**config.mk**
```make
export PLATFORM = asap7
export DESIGN_NAME = adc_capture_writer
export DESIGN_NICKNAME = d
export VERILOG_FILES = /design/src/rtl/adc_capture_writer.sv
export SDC_FILE = /design/constraint.sdc
export NUM_CORES = 1
export LEC_CHECK = 0
export BUFFER_PORTS_ARGS = -buffer_cell BUFx2_ASAP7_75t_R
export CORE_MARGIN = 1
export CORE_UTILIZATION = 61
export CORNER = BC
export CTS_BUF_LIST = BUFx16f_ASAP7_75t_R
export CTS_CLUSTER_DIAMETER = 25
export CTS_CLUSTER_SIZE = 12
export DETAILED_ROUTE_END_ITERATION = 10
export GPL_TIMING_DRIVEN = 0
export PLACE_DENSITY_LB_ADDON = 0.25
export SLEW_MARGIN = 0
export SYNTH_ARGS = -nofsm -noshare
export SYNTH_HDL_FRONTEND = slang
export SYNTH_SLANG_ARGS = --single-unit
export TNS_END_PERCENT = 10
```
**constraint.sdc**
```tcl
# times in ps, capacitances in fF
create_clock -name clk_i -period 420 [get_ports clk_i]
set_input_delay 84 -clock clk_i [delete_from_list [all_inputs] [get_ports clk_i]]
set_output_delay 84 -clock clk_i [all_outputs]
set_load 10 [all_outputs]
```
**src/rtl/adc_capture_writer.sv**
```systemverilog
// adc_capture_writer: block-averages the ADC sample stream and fills the adc_offs or adc_meas RAM.
// Latency: a word is written one cycle after the last sample of its group; done_o one cycle after the last write.
// Backpressure: none; one sample is accepted every cycle while capturing, and samples outside a capture are dropped.
// Ports: clk_i/rst_n_i (sync active-low); start_i/abort_i/target_i/avg_log2_i/count_i control;
//        adc_valid_i/adc_data_i sample stream; adc_{offs,meas}_{adr,data_we,data_dat}_o RAM B-port writes;
//        busy_o/done_o sequencer status.
module adc_capture_writer #(
  parameter int g_adc_width    = 24,
  parameter int g_addr_width   = 12,
  parameter int g_max_avg_log2 = 8
) (
  input  logic                    clk_i,
  input  logic                    rst_n_i,
  input  logic                    start_i,
  input  logic                    abort_i,
  input  logic                    target_i,
  input  logic [3:0]              avg_log2_i,
  input  logic [g_addr_width:0]   count_i,
  input  logic                    adc_valid_i,
  input  logic [g_adc_width-1:0]  adc_data_i,
  output logic [g_addr_width-1:0] adc_offs_adr_o,
  output logic                    adc_offs_data_we_o,
  output logic [31:0]             adc_offs_data_dat_o,
  output logic [g_addr_width-1:0] adc_meas_adr_o,
  output logic                    adc_meas_data_we_o,
  output logic [31:0]             adc_meas_data_dat_o,
  output logic                    busy_o,
  output logic                    done_o
);

  localparam int ACC_W = g_adc_width + g_max_avg_log2;
  localparam int CNT_W = g_addr_width + 1;
  localparam int SMP_W = g_max_avg_log2 + 1;

  // S_LAST is the cycle in which the final word's write strobe is on the port.
  typedef enum logic [1:0] {S_IDLE, S_CAPT, S_LAST, S_DONE} state_t;

  state_t state_q, state_d;

  logic                    target_q, target_d;
  logic [3:0]              avg_q, avg_d;
  logic [CNT_W-1:0]        count_q, count_d;
  logic [CNT_W-1:0]        word_q, word_d;
  logic [SMP_W-1:0]        samp_q, samp_d;
  logic signed [ACC_W-1:0] acc_q, acc_d;

  logic                    offs_we_q, offs_we_d;
  logic [g_addr_width-1:0] offs_adr_q, offs_adr_d;
  logic [31:0]             offs_dat_q, offs_dat_d;
  logic                    meas_we_q, meas_we_d;
  logic [g_addr_width-1:0] meas_adr_q, meas_adr_d;
  logic [31:0]             meas_dat_q, meas_dat_d;

  logic                    accept;
  logic                    group_end;
  logic                    last_word;
  logic [SMP_W-1:0]        grp_last_idx;
  logic signed [ACC_W-1:0] sample_ext;
  logic signed [ACC_W-1:0] sum;
  logic signed [ACC_W-1:0] avg_val;
  logic [31:0]             dat_word;

  // Abort takes priority: a sample arriving together with abort is never counted.
  assign accept       = (state_q == S_CAPT) && adc_valid_i && !abort_i;
  assign grp_last_idx = (SMP_W'(1) << avg_q) - SMP_W'(1);
  assign group_end    = (samp_q == grp_last_idx);
  assign last_word    = (word_q == count_q - CNT_W'(1));

  assign sample_ext = {{g_max_avg_log2{adc_data_i[g_adc_width-1]}}, adc_data_i};
  assign sum        = acc_q + sample_ext;
  assign avg_val    = sum >>> avg_q;

  if (ACC_W >= 32) begin : g_dat_trunc
    assign dat_word = avg_val[31:0];
  end else begin : g_dat_sext
    assign dat_word = {{(32-ACC_W){avg_val[ACC_W-1]}}, avg_val};
  end

  // State register and all datapath flops.
  always_ff @(posedge clk_i) begin
    if (!rst_n_i) begin
      state_q    <= S_IDLE;
      target_q   <= 1'b0;
      avg_q      <= '0;
      count_q    <= '0;
      word_q     <= '0;
      samp_q     <= '0;
      acc_q      <= '0;
      offs_we_q  <= 1'b0;
      offs_adr_q <= '0;
      offs_dat_q <= '0;
      meas_we_q  <= 1'b0;
      meas_adr_q <= '0;
      meas_dat_q <= '0;
    end else begin
      state_q    <= state_d;
      target_q   <= target_d;
      avg_q      <= avg_d;
      count_q    <= count_d;
      word_q     <= word_d;
      samp_q     <= samp_d;
      acc_q      <= acc_d;
      offs_we_q  <= offs_we_d;
      offs_adr_q <= offs_adr_d;
      offs_dat_q <= offs_dat_d;
      meas_we_q  <= meas_we_d;
      meas_adr_q <= meas_adr_d;
      meas_dat_q <= meas_dat_d;
    end
  end

  // Next-state logic.
  always_comb begin
    state_d = state_q;
    case (state_q)
      S_IDLE: if (start_i && !abort_i) state_d = S_CAPT;
      S_CAPT: begin
        if (abort_i)                             state_d = S_IDLE;
        else if (accept && group_end && last_word) state_d = S_LAST;
      end
      S_LAST: state_d = abort_i ? S_IDLE : S_DONE;
      S_DONE: state_d = S_IDLE;
      default: state_d = S_IDLE;
    endcase
  end

  // Capture datapath: parameter latch on start, accumulation, word write.
  always_comb begin
    target_d   = target_q;
    avg_d      = avg_q;
    count_d    = count_q;
    word_d     = word_q;
    samp_d     = samp_q;
    acc_d      = acc_q;
    offs_we_d  = 1'b0;
    offs_adr_d = offs_adr_q;
    offs_dat_d = offs_dat_q;
    meas_we_d  = 1'b0;
    meas_adr_d = meas_adr_q;
    meas_dat_d = meas_dat_q;

    if (state_q == S_IDLE && start_i && !abort_i) begin
      target_d = target_i;
      avg_d    = (int'(avg_log2_i) > g_max_avg_log2) ? 4'(g_max_avg_log2) : avg_log2_i;
      // A zero count stands for a full RAM, which needs the extra counter bit.
      count_d  = (count_i == '0) ? {1'b1, {g_addr_width{1'b0}}} : count_i;
      word_d   = '0;
      samp_d   = '0;
      acc_d    = '0;
    end

    if (accept) begin
      if (group_end) begin
        if (target_q) begin
          meas_we_d  = 1'b1;
          meas_adr_d = word_q[g_addr_width-1:0];
          meas_dat_d = dat_word;
        end else begin
          offs_we_d  = 1'b1;
          offs_adr_d = word_q[g_addr_width-1:0];
          offs_dat_d = dat_word;
        end
        word_d = word_q + CNT_W'(1);
        samp_d = '0;
        acc_d  = '0;
      end else begin
        samp_d = samp_q + SMP_W'(1);
        acc_d  = sum;
      end
    end
  end

  // Output decode.
  always_comb begin
    busy_o = (state_q == S_CAPT) || (state_q == S_LAST);
    done_o = (state_q == S_DONE);
  end

  assign adc_offs_adr_o      = offs_adr_q;
  assign adc_offs_data_we_o  = offs_we_q;
  assign adc_offs_data_dat_o = offs_dat_q;
  assign adc_meas_adr_o      = meas_adr_q;
  assign adc_meas_data_we_o  = meas_we_q;
  assign adc_meas_data_dat_o = meas_dat_q;

endmodule
```
==> impl_metrics.toml, run 1 <==
[final_layout]
drive_gt1_share_pct = 42.4
syn_to_final_growth_pct = 12.1
final_area_um2 = 206
final_util_pct = 68.8
diodes = 0
layout.nets = 1745

[timing]
post-route-period-util_pct = 91.2
slew_headroom_pct = 79.7
rsz0062_at_grt = "no"
hold_slack_ps = 45.7
max_freq_ghz = 2.61
timing.final.max_slew_violations = 0
finClkSkew_ps = 6.94
fin_crit_ps = 383
hold_viol_final = 0
tightest_slew_ps = 64.8
timing.final.ws_setup_ps = 37.0
setup_viol = 0

[synthesis]
synthTopCellsByArea = "DFFHQNx1 (26%), OA211x2 (5.9%), AND3x1 (5.2%)"
synth_seq_cells = 164
async_flop_share_pct = 0
synth_top_area_share_pct = 26.0
synthesis.area_um2 = 184
synth_warnings = 1
ys.flop_type = "DFFHQNx1"
synth_top_area_cell = "DFFHQNx1"
seq_area_frac_synth_pct = 26.0
synth.avg_cell_area_um2 = 0.119
syn-instance-count = 1541
synth.distinct_cells = 50
synth_nets = 1589

[setup_path]
start_kind = "input pin"
cp_max_fo = 4
r2r-end = "adc_offs_data_dat_o[16]"
cpMaxStageDelayCell = "OR5x1"
crit_path_max_incr_delay_ps = 45
cp.required_ps = 458
crit_type = "in2reg"
arrival_ps = 422
rrSetupSlack_ps = 43
cp-startpoint = "adc_data_i[0]"
cp-end-kind = "flop"
rr_worst_depth = 13
path_cells = "BUFx2, INVx1, NOR2x1, FAx1, INVx1, MAJx2, AO221x1, AND3x1, OR5x1, AND3x1, OR3x1, OA211x2, OR3x1, OAI21x1, AO221x1"
r2r_start = "acc_q[0]"

[floorplanning]
fp.dieW_um = 19.4
num_rows = 64
die_area_um2 = 375
die_h_um = 19.4
num_io_pins = 139
start_util_pct = 61.4
coreArea_um2 = 300

[worst_hold_path]
hp-class = "reg2reg"
holdPathEnd = "adc_meas_data_dat_o[19]"
hold_depth = 2
min-delay-start = "adc_meas_data_dat_o[19]"

[pwr]
vdd_drop_max_mv = 5.46
leakage_nw = 147
p_per_area_nw_per_um2 = 8550

[placed_design]
globalplace.congestion = 0.668
dp_hpwl_um = 3640
numPortBuffers = 137
pre_cts_ws_ps = -11.3
place_area_um2 = 198

[grt]
grt_pass1_wl_um = 6990
gr-usage-all-layers_pct = 14.8
grt_pass1_vias = 13500
grt-ovfl-total = 0
grt_max_degree = 17

[run]
drv_cap = 0

[routing]
route.detailed.drc = 0
viasPerCell = 8.48
vias = 15600
first_pass_iters = 4
ant_nets = 0
drtIter0Drc = 465
wl_um = 4650
wl_per_cell_um = 2.53

[outcome]
run_status = "completed"

[clocking]
cts_hold_buf = 0
insertion_delay_ps = 49
postCtsSetupRepairBufs = 0
clockBufferDepth = 2
cts_tree = "done"
cts_sinks = 164
clockRootBuffer = "BUFx16f"
cts_resized = 0
cts_made_buffers = 17
cts.clk_slew.worst_paths_ps = 11
htree_levels = 4
[area by class of cell]
type | instances | area (um^2)
multi-input cells | 1100 | 121
flip-flops and latches | 164 | 47.8
repair buffers | 137 | 9.99
well taps | 128 | 3.73
clock inverters | 8 | 1.20
clock buffers | 23 | 7.38
inverters | 181 | 7.95
fillers | 1610 | 93.4
plain buffers | 96 | 7.32
[per-layer routing]
metal	up-vias	GRT usage (%)	wire, um
M1	5836	-	-
M2	8278	34.6	1640
M3	1301	29.6	2220
M4	165	3.74	629
M5	2	3.71	155
M6	2	0.0516	1
M7	-	0.0610	2
[flip-flops by register name, indices dropped and copies added (netlist names), 2 cells and up]
register,cells
count_q,13
avg_q,4
adc_meas_data_dat_o,32
adc_offs_adr_o,12
acc_q,32
adc_offs_data_dat_o,32
word_q,13
state_q,2
adc_meas_adr_o,12
samp_q,9
[cell families after synthesis]
family / Yosys count / synth area share, %
compound gates: 496 / 33.0
xor+xnor: 67 / 5.85
fa+ha+maj: 4 / 0.325
buf+inv: 277 / 8.30
flops: 164 / 26.0
simple gates: 533 / 26.5
[Yosys cell counts, types with 19 or more instances]
library cell / n
OR2x2: 70
DFFHQNx1: 164
AO32x1: 41
AND3x1: 109
OAI21x1: 27
INVx1: 179
OR3x1: 57
BUFx2: 88
AO21x1: 104
NOR2x1: 43
XNOR2x2: 47
AND2x2: 108
AO221x1: 36
NAND2x1: 78
AND4x1: 23
OA211x2: 93
XOR2x2: 19
OA21x2: 72
AOI21x1: 23
[layout by cell type, fill, tap and decap left out, drive strengths merged, types with 15 or more instances in the layout]
master	Yosys	routed
BUF	96	256
AND2	108	108
AO22	18	18
OR4	15	15
XOR2	19	19
AOI21	23	23
INV	181	187
OA21	72	72
NAND2	78	78
AND4	24	24
OR2	71	71
XNOR2	48	48
OR3	59	59
OAI22	18	18
AO221	36	36
NOR2	43	43
OAI21	27	27
AO32	41	41
AND3	109	109
OA211	93	93
AO21	104	104
DFFHQN	164	164
[worst max path at each step]
| stage | slack, ps | depth (start not counted) | end |
|---|---|---|---|
| 2_1_floorplan | 34 | 14 | adc_offs_data_dat_o[16] |
| 3_3_place_gp | -8 | 15 | adc_offs_data_dat_o[16] |
| 3_5_place_dp | -11 | 15 | adc_offs_data_dat_o[16] |
| 4_1_cts | 41 | 15 | adc_offs_data_dat_o[16] |
| 5_1_grt | 33 | 15 | adc_offs_data_dat_o[16] |
| 6_report | 37 | 15 | adc_offs_data_dat_o[16] |
[worst max-delay path, delay by kind of cell]
kind                     cells  cell delay, ps
AO/OA/AOI/OAI                4              95
adder cells (fa/ha/maj)      2              48
buffers and inverters        3              37
AND/OR/NAND/NOR              6             152
[report_power, final]
group	total, mW	switching, mW	internal (mW)	leakage [nW]
clock	0.800	0.289	0.511	8.10
combinational	0.350	0.192	0.159	112
sequential	0.612	0.00827	0.604	27.0
total	1.76	0.488	1.27	147
[through the flow]
stage | TNS [ps] | total power, mW | instances
floorplan | 0 | 0.916 | 1541
CTS | 0 | 1.76 | 1837
finish | 0 | 1.76 | 1837
detailed placement | -63.1 | 0.974 | 1806
global placement | -29.5 | 0.972 | 1806
global route | 0 | 1.79 | 1837
Power figures use the tool's default switching activity.
==> run 2: changes to the inputs <==
Clock period 420 ps to 355 ps, I/O delays scaled along.
==> impl_metrics.toml, run 2 (synthesis results as in run 1) <==
[clocking]
cts.clk_slew.worst_paths_ps = 12
cts_tree = "done"
htree_levels = 4
insertion_delay_ps = 50
clockBufferDepth = 2
clockRootBuffer = "BUFx16f"
cts_hold_buf = 0
cts_sinks = 164
cts_made_buffers = 17

[setup_path]
cp_max_fo = 4
cp.required_ps = 392
cp-end-kind = "flop"
start_kind = "flop"
crit_path_max_incr_delay_ps = 46
cp.buffers_inverters = 1
cpLargestDelayFamily = "simple AND/OR/NAND/NOR gates"
arrival_ps = 398
path_cells = "NOR2x2, FAx1, INVx1, MAJx2, AO221x1, AND3x2, OR5x1, AND3x4, OR3x1, OA211x2, OR3x1, OAI21x1, AO221x1"
crit_type = "reg2reg"
cpMaxStageDelayCell = "DFFHQNx2"

[final_layout]
syn_to_final_growth_pct = 12.5
drive_gt1_share_pct = 43.3
fill_cells = 1664
layout_common_cells = "BUFx2 (224), INVx1 (177), DFFHQNx1 (163), AND2x2 (108), AND3x1 (107)"
layout.nets = 1754
ff_latch_area_um2 = 47.8
fin_cells = 1847
diodes = 0
final_area_um2 = 207
multi_input_area_um2 = 121
final_common_cell = "BUFx2"

[grt]
grt_pass1_wl_um = 7040
grt_max_degree = 17
gr-usage-all-layers_pct = 14.9
grt-ovfl-total = 0
grt_pass1_vias = 13600

[pwr]
p_sw_uw = 591
p_int_mw = 1.42
p_clk_share_pct = 43.2
combPwrFrac_pct = 20.8
p_sw_share_pct = 29.4
seqPwrFrac_pct = 36.0
p_per_area_nw_per_um2 = 9710
leakage_nw = 148
vdd_drop_max_mv = 6.39

[run]
drv_cap = 0

[floorplanning]
die_area_um2 = 375
num_rows = 64
coreArea_um2 = 300
num_io_pins = 139
die_h_um = 19.4
start_util_pct = 61.4
fp.dieW_um = 19.4

[timing]
hold_viol_final = 0
rsz0062_at_grt = "yes"
setup_viol = 15
fin_crit_ps = 361
slew_headroom_pct = 81.6
hold_slack_ps = 40.1
tightest_slew_ps = 59.0
finClkSkew_ps = 7.05
timing.final.max_slew_violations = 0
max_freq_ghz = 2.77
timing.final.ws_setup_ps = -6.05
post-route-period-util_pct = 102

[outcome]
run_status = "finished, violations left"
violations = "setup timing"

[routing]
viasPerCell = 8.61
drtIter0Drc = 513
vias = 15900
wl_m4_um = 626
ant_nets = 0
wl_m3_um = 2290
first_pass_iters = 6
wl_per_cell_um = 2.57
m2Wirelength_um = 1660
route.top_layer_used = "M5"
wl_um = 4750
route.detailed.drc = 0

[placed_design]
numPortBuffers = 137
dp_hpwl_um = 3680
globalplace.congestion = 0.656
place_inst = 1806
place_area_um2 = 198

[worst_hold_path]
hp-class = "in2reg"
[run 2: repair_timing]
| item | 4_1_cts | 5_1_grt |
|---|---|---|
| setup endpoints to repair | 43 | 31 |
| pin swaps | 0 | 9 |
| resized for setup | 5 | 3 |
| setup buffers | 1 | 8 |
[run 2: cell type report]
type | instances | area share (%)
Multi-Input combinational cell | 1100 | 58.5
Sequential cell | 164 | 23.1
Timing Repair Buffer | 146 | 5.21
Inverter | 181 | 3.90
Buffer | 96 | 3.54
Clock buffer | 19 | 2.95
Tap cell | 128 | 1.80
Clock inverter | 13 | 1.01
[run 2: final timing paths]
path	end	slack, ps	startpoint	cells after the start
setup / recovery	adc_offs_data_dat_o[16]	-6	acc_q[0]	13
hold / removal	count_q[12]	40	count_i[12]	3
setup reg to reg	adc_offs_data_dat_o[16]	-6	acc_q[0]	13
hold reg to reg	adc_offs_data_dat_o[4]	46	adc_offs_data_dat_o[4]	2
[run 2: metrics by stage]
stage | worst slack (ps) | total power [mW] | TNS [ps] | utilization [%]
floorplan | -6.31 | 1.08 | -31.6 | -
global placement | -53.8 | 1.15 | -2576 | 66.0
detailed placement | -54.9 | 1.15 | -2626 | 66.0
CTS | -0.476 | 2.00 | -0.919 | 68.8
global route | -8.80 | 2.04 | -88.5 | 69.1
finish | -6.05 | 2.01 | -41.4 | 69.1
[run 2: power groups by stage]
stage / Clock (mW) / Sequential [mW] / Combinational, mW
CTS: 0.868 / 0.724 / 0.410
global placement: 0 / 0.744 / 0.406
floorplan: 0 / 0.744 / 0.341
finish: 0.868 / 0.724 / 0.418
detailed placement: 0 / 0.745 / 0.409
global route: 0.891 / 0.724 / 0.428
[run 2: metal layers]
metal,up-vias,GRT usage (%)
M6,0,0
M4,172,3.51
M5,0,3.71
M7,-,0
M1,5855,-
M3,1399,30.6
M2,8475,34.4
[run 2: tightest hold or removal path, delay by kind of cell]
family	cells	cell delay [ps]
buf+inv	1	11
compound gates	1	11
simple gates	1	8
==> run 3: changes to the inputs <==
Settings changed: RECOVER_POWER set to 25.
==> impl_metrics.toml, run 3 (synthesis results as in run 1) <==
[outcome]
run_status = "finished, violations left"
violations = "setup timing"

[setup_path]
cp.buffers_inverters = 1
crit_path_max_incr_delay_ps = 46
cp_max_fo = 4
start_kind = "flop"
arrival_ps = 398
cpMaxStageDelayCell = "DFFHQNx2"
crit_type = "reg2reg"
cpLargestDelayFamily = "simple AND/OR/NAND/NOR gates"
path_cells = "NOR2x2, FAx1, INVx1, MAJx2, AO221x1, AND3x2, OR5x1, AND3x4, OR3x1, OA211x2, OR3x1, OAI21x1, AO221x1"
cp-end-kind = "flop"
cp.required_ps = 392

[final_layout]
layout_common_cells = "BUFx2 (225), INVx1 (177), DFFHQNx1 (163), AND2x2 (108), AND3x1 (107)"
drive_gt1_share_pct = 43.3
final_util_pct = 69.1
fin_cells = 1847
fill_cells = 1664
final_common_cell = "BUFx2"
diodes = 0
layout.nets = 1754
final_area_um2 = 207
syn_to_final_growth_pct = 12.5

[timing]
timing.final.ws_setup_ps = -5.95
setup_viol = 16
max_freq_ghz = 2.77
finalSetupTns_ps = -45.6
hold_slack_ps = 39.6
finClkSkew_ps = 7.81
rsz0062_at_grt = "yes"
tightest_slew_ps = 58.8
slew_headroom_pct = 81.6
hold_viol_final = 0
timing.final.max_slew_violations = 0
fin_crit_ps = 361
post-route-period-util_pct = 102

[floorplanning]
start_util_pct = 61.4
fp.dieW_um = 19.4
num_io_pins = 139
coreArea_um2 = 300
num_rows = 64
die_area_um2 = 375
die_h_um = 19.4

[clocking]
cts.clk_slew.worst_paths_ps = 12
htree_levels = 4
cts_tree = "done"
cts_made_buffers = 17
cts_sinks = 164
clockRootBuffer = "BUFx16f"
insertion_delay_ps = 51
clockBufferDepth = 2

[placed_design]
dp_hpwl_um = 3680
place_inst = 1806
numPortBuffers = 137
globalplace.congestion = 0.656
place_area_um2 = 198

[routing]
first_pass_iters = 4
route.detailed.drc = 0
viasPerCell = 8.64
vias = 15900
ant_nets = 0
drtIter0Drc = 489
wl_um = 4740
wl_per_cell_um = 2.57

[run]
drv_cap = 0

[grt]
grt-ovfl-total = 0
gr-usage-all-layers_pct = 14.9
grt_max_degree = 17
grt_pass1_vias = 13600
grt_pass1_wl_um = 7040

[worst_hold_path]
hp-class = "in2reg"

[pwr]
p_per_area_nw_per_um2 = 9720
vdd_drop_max_mv = 6.39
leakage_nw = 148
==> run 3: changes by cell type in the layout (fill, tap and decap cells not counted) <==
cell    previous run  this run
BUFx2            224       225
BUFx6f             3         2
==> run 3: through the flow <==
step | worst slack [ps] | power, mW
2_1_floorplan | -6.31 | 1.08
3_3_place_gp | -53.8 | 1.15
3_5_place_dp | -54.9 | 1.15
4_1_cts | -0.476 | 2.00
5_1_grt | -8.80 | 2.04
6_report | -5.95 | 2.01
==> run 3: where the power goes <==
| group | switching (mW) | internal [mW] |
|---|---|---|
| Combinational | 0.229 | 0.189 |
| Sequential | 0.00977 | 0.714 |
| Clock | 0.353 | 0.515 |
| Total | 0.592 | 1.42 |
==> run 3: worst paths after layout <==
check	from	end	slack [ps]	depth (start not counted)
setup / recovery	acc_q[0]	adc_offs_data_dat_o[16]	-6	13
hold / removal	count_i[12]	count_q[12]	40	3
setup reg to reg	acc_q[0]	adc_offs_data_dat_o[16]	-6	13
hold reg to reg	adc_offs_data_dat_o[4]	adc_offs_data_dat_o[4]	46	2
==> run 3: worst register-to-register path: stages, from the launching register on <==
cell and delay [ps]:
DFFHQNx2 46, NOR2x2 13, FAx1 22, INVx1 12, MAJx2 24, AO221x1 25
AND3x2 19, OR5x1 45, AND3x4 27, OR3x1 24, OA211x2 32, OR3x1 23
OAI21x1 10, AO221x1 25
==> run 3: timing repair <==
item | 4_1_cts | 5_1_grt
endpoints found under the setup margin | 43 | 31
pin swaps | 0 | 9
hold buffers | 0 | 0
setup buffers | 1 | 8
resized for setup | 5 | 3
==> run 3: layout make-up <==
cell class	instances	area [um^2]	area share, %
clock buffer	19	6.09	2.95
inverter	181	8.06	3.90
timing repair buffer	146	10.8	5.22
multi-input combinational	1100	121	58.5
buffer	96	7.25	3.50
tap	128	3.73	1.80
clock inverter	13	2.08	1.01
sequential	164	47.8	23.1
==> run 3: metal layers <==
layer / up-vias / GRT usage (%) / part of all wire [%] / wire length, um
M7: - / 0 / 0.021 / 1
M6: 2 / 0 / 0 / 0
M5: 4 / 3.71 / 3.3 / 158
M4: 172 / 3.51 / 13 / 627
M3: 1417 / 30.6 / 48 / 2290
M2: 8499 / 34.4 / 35 / 1660
M1: 5855 / - / - / -
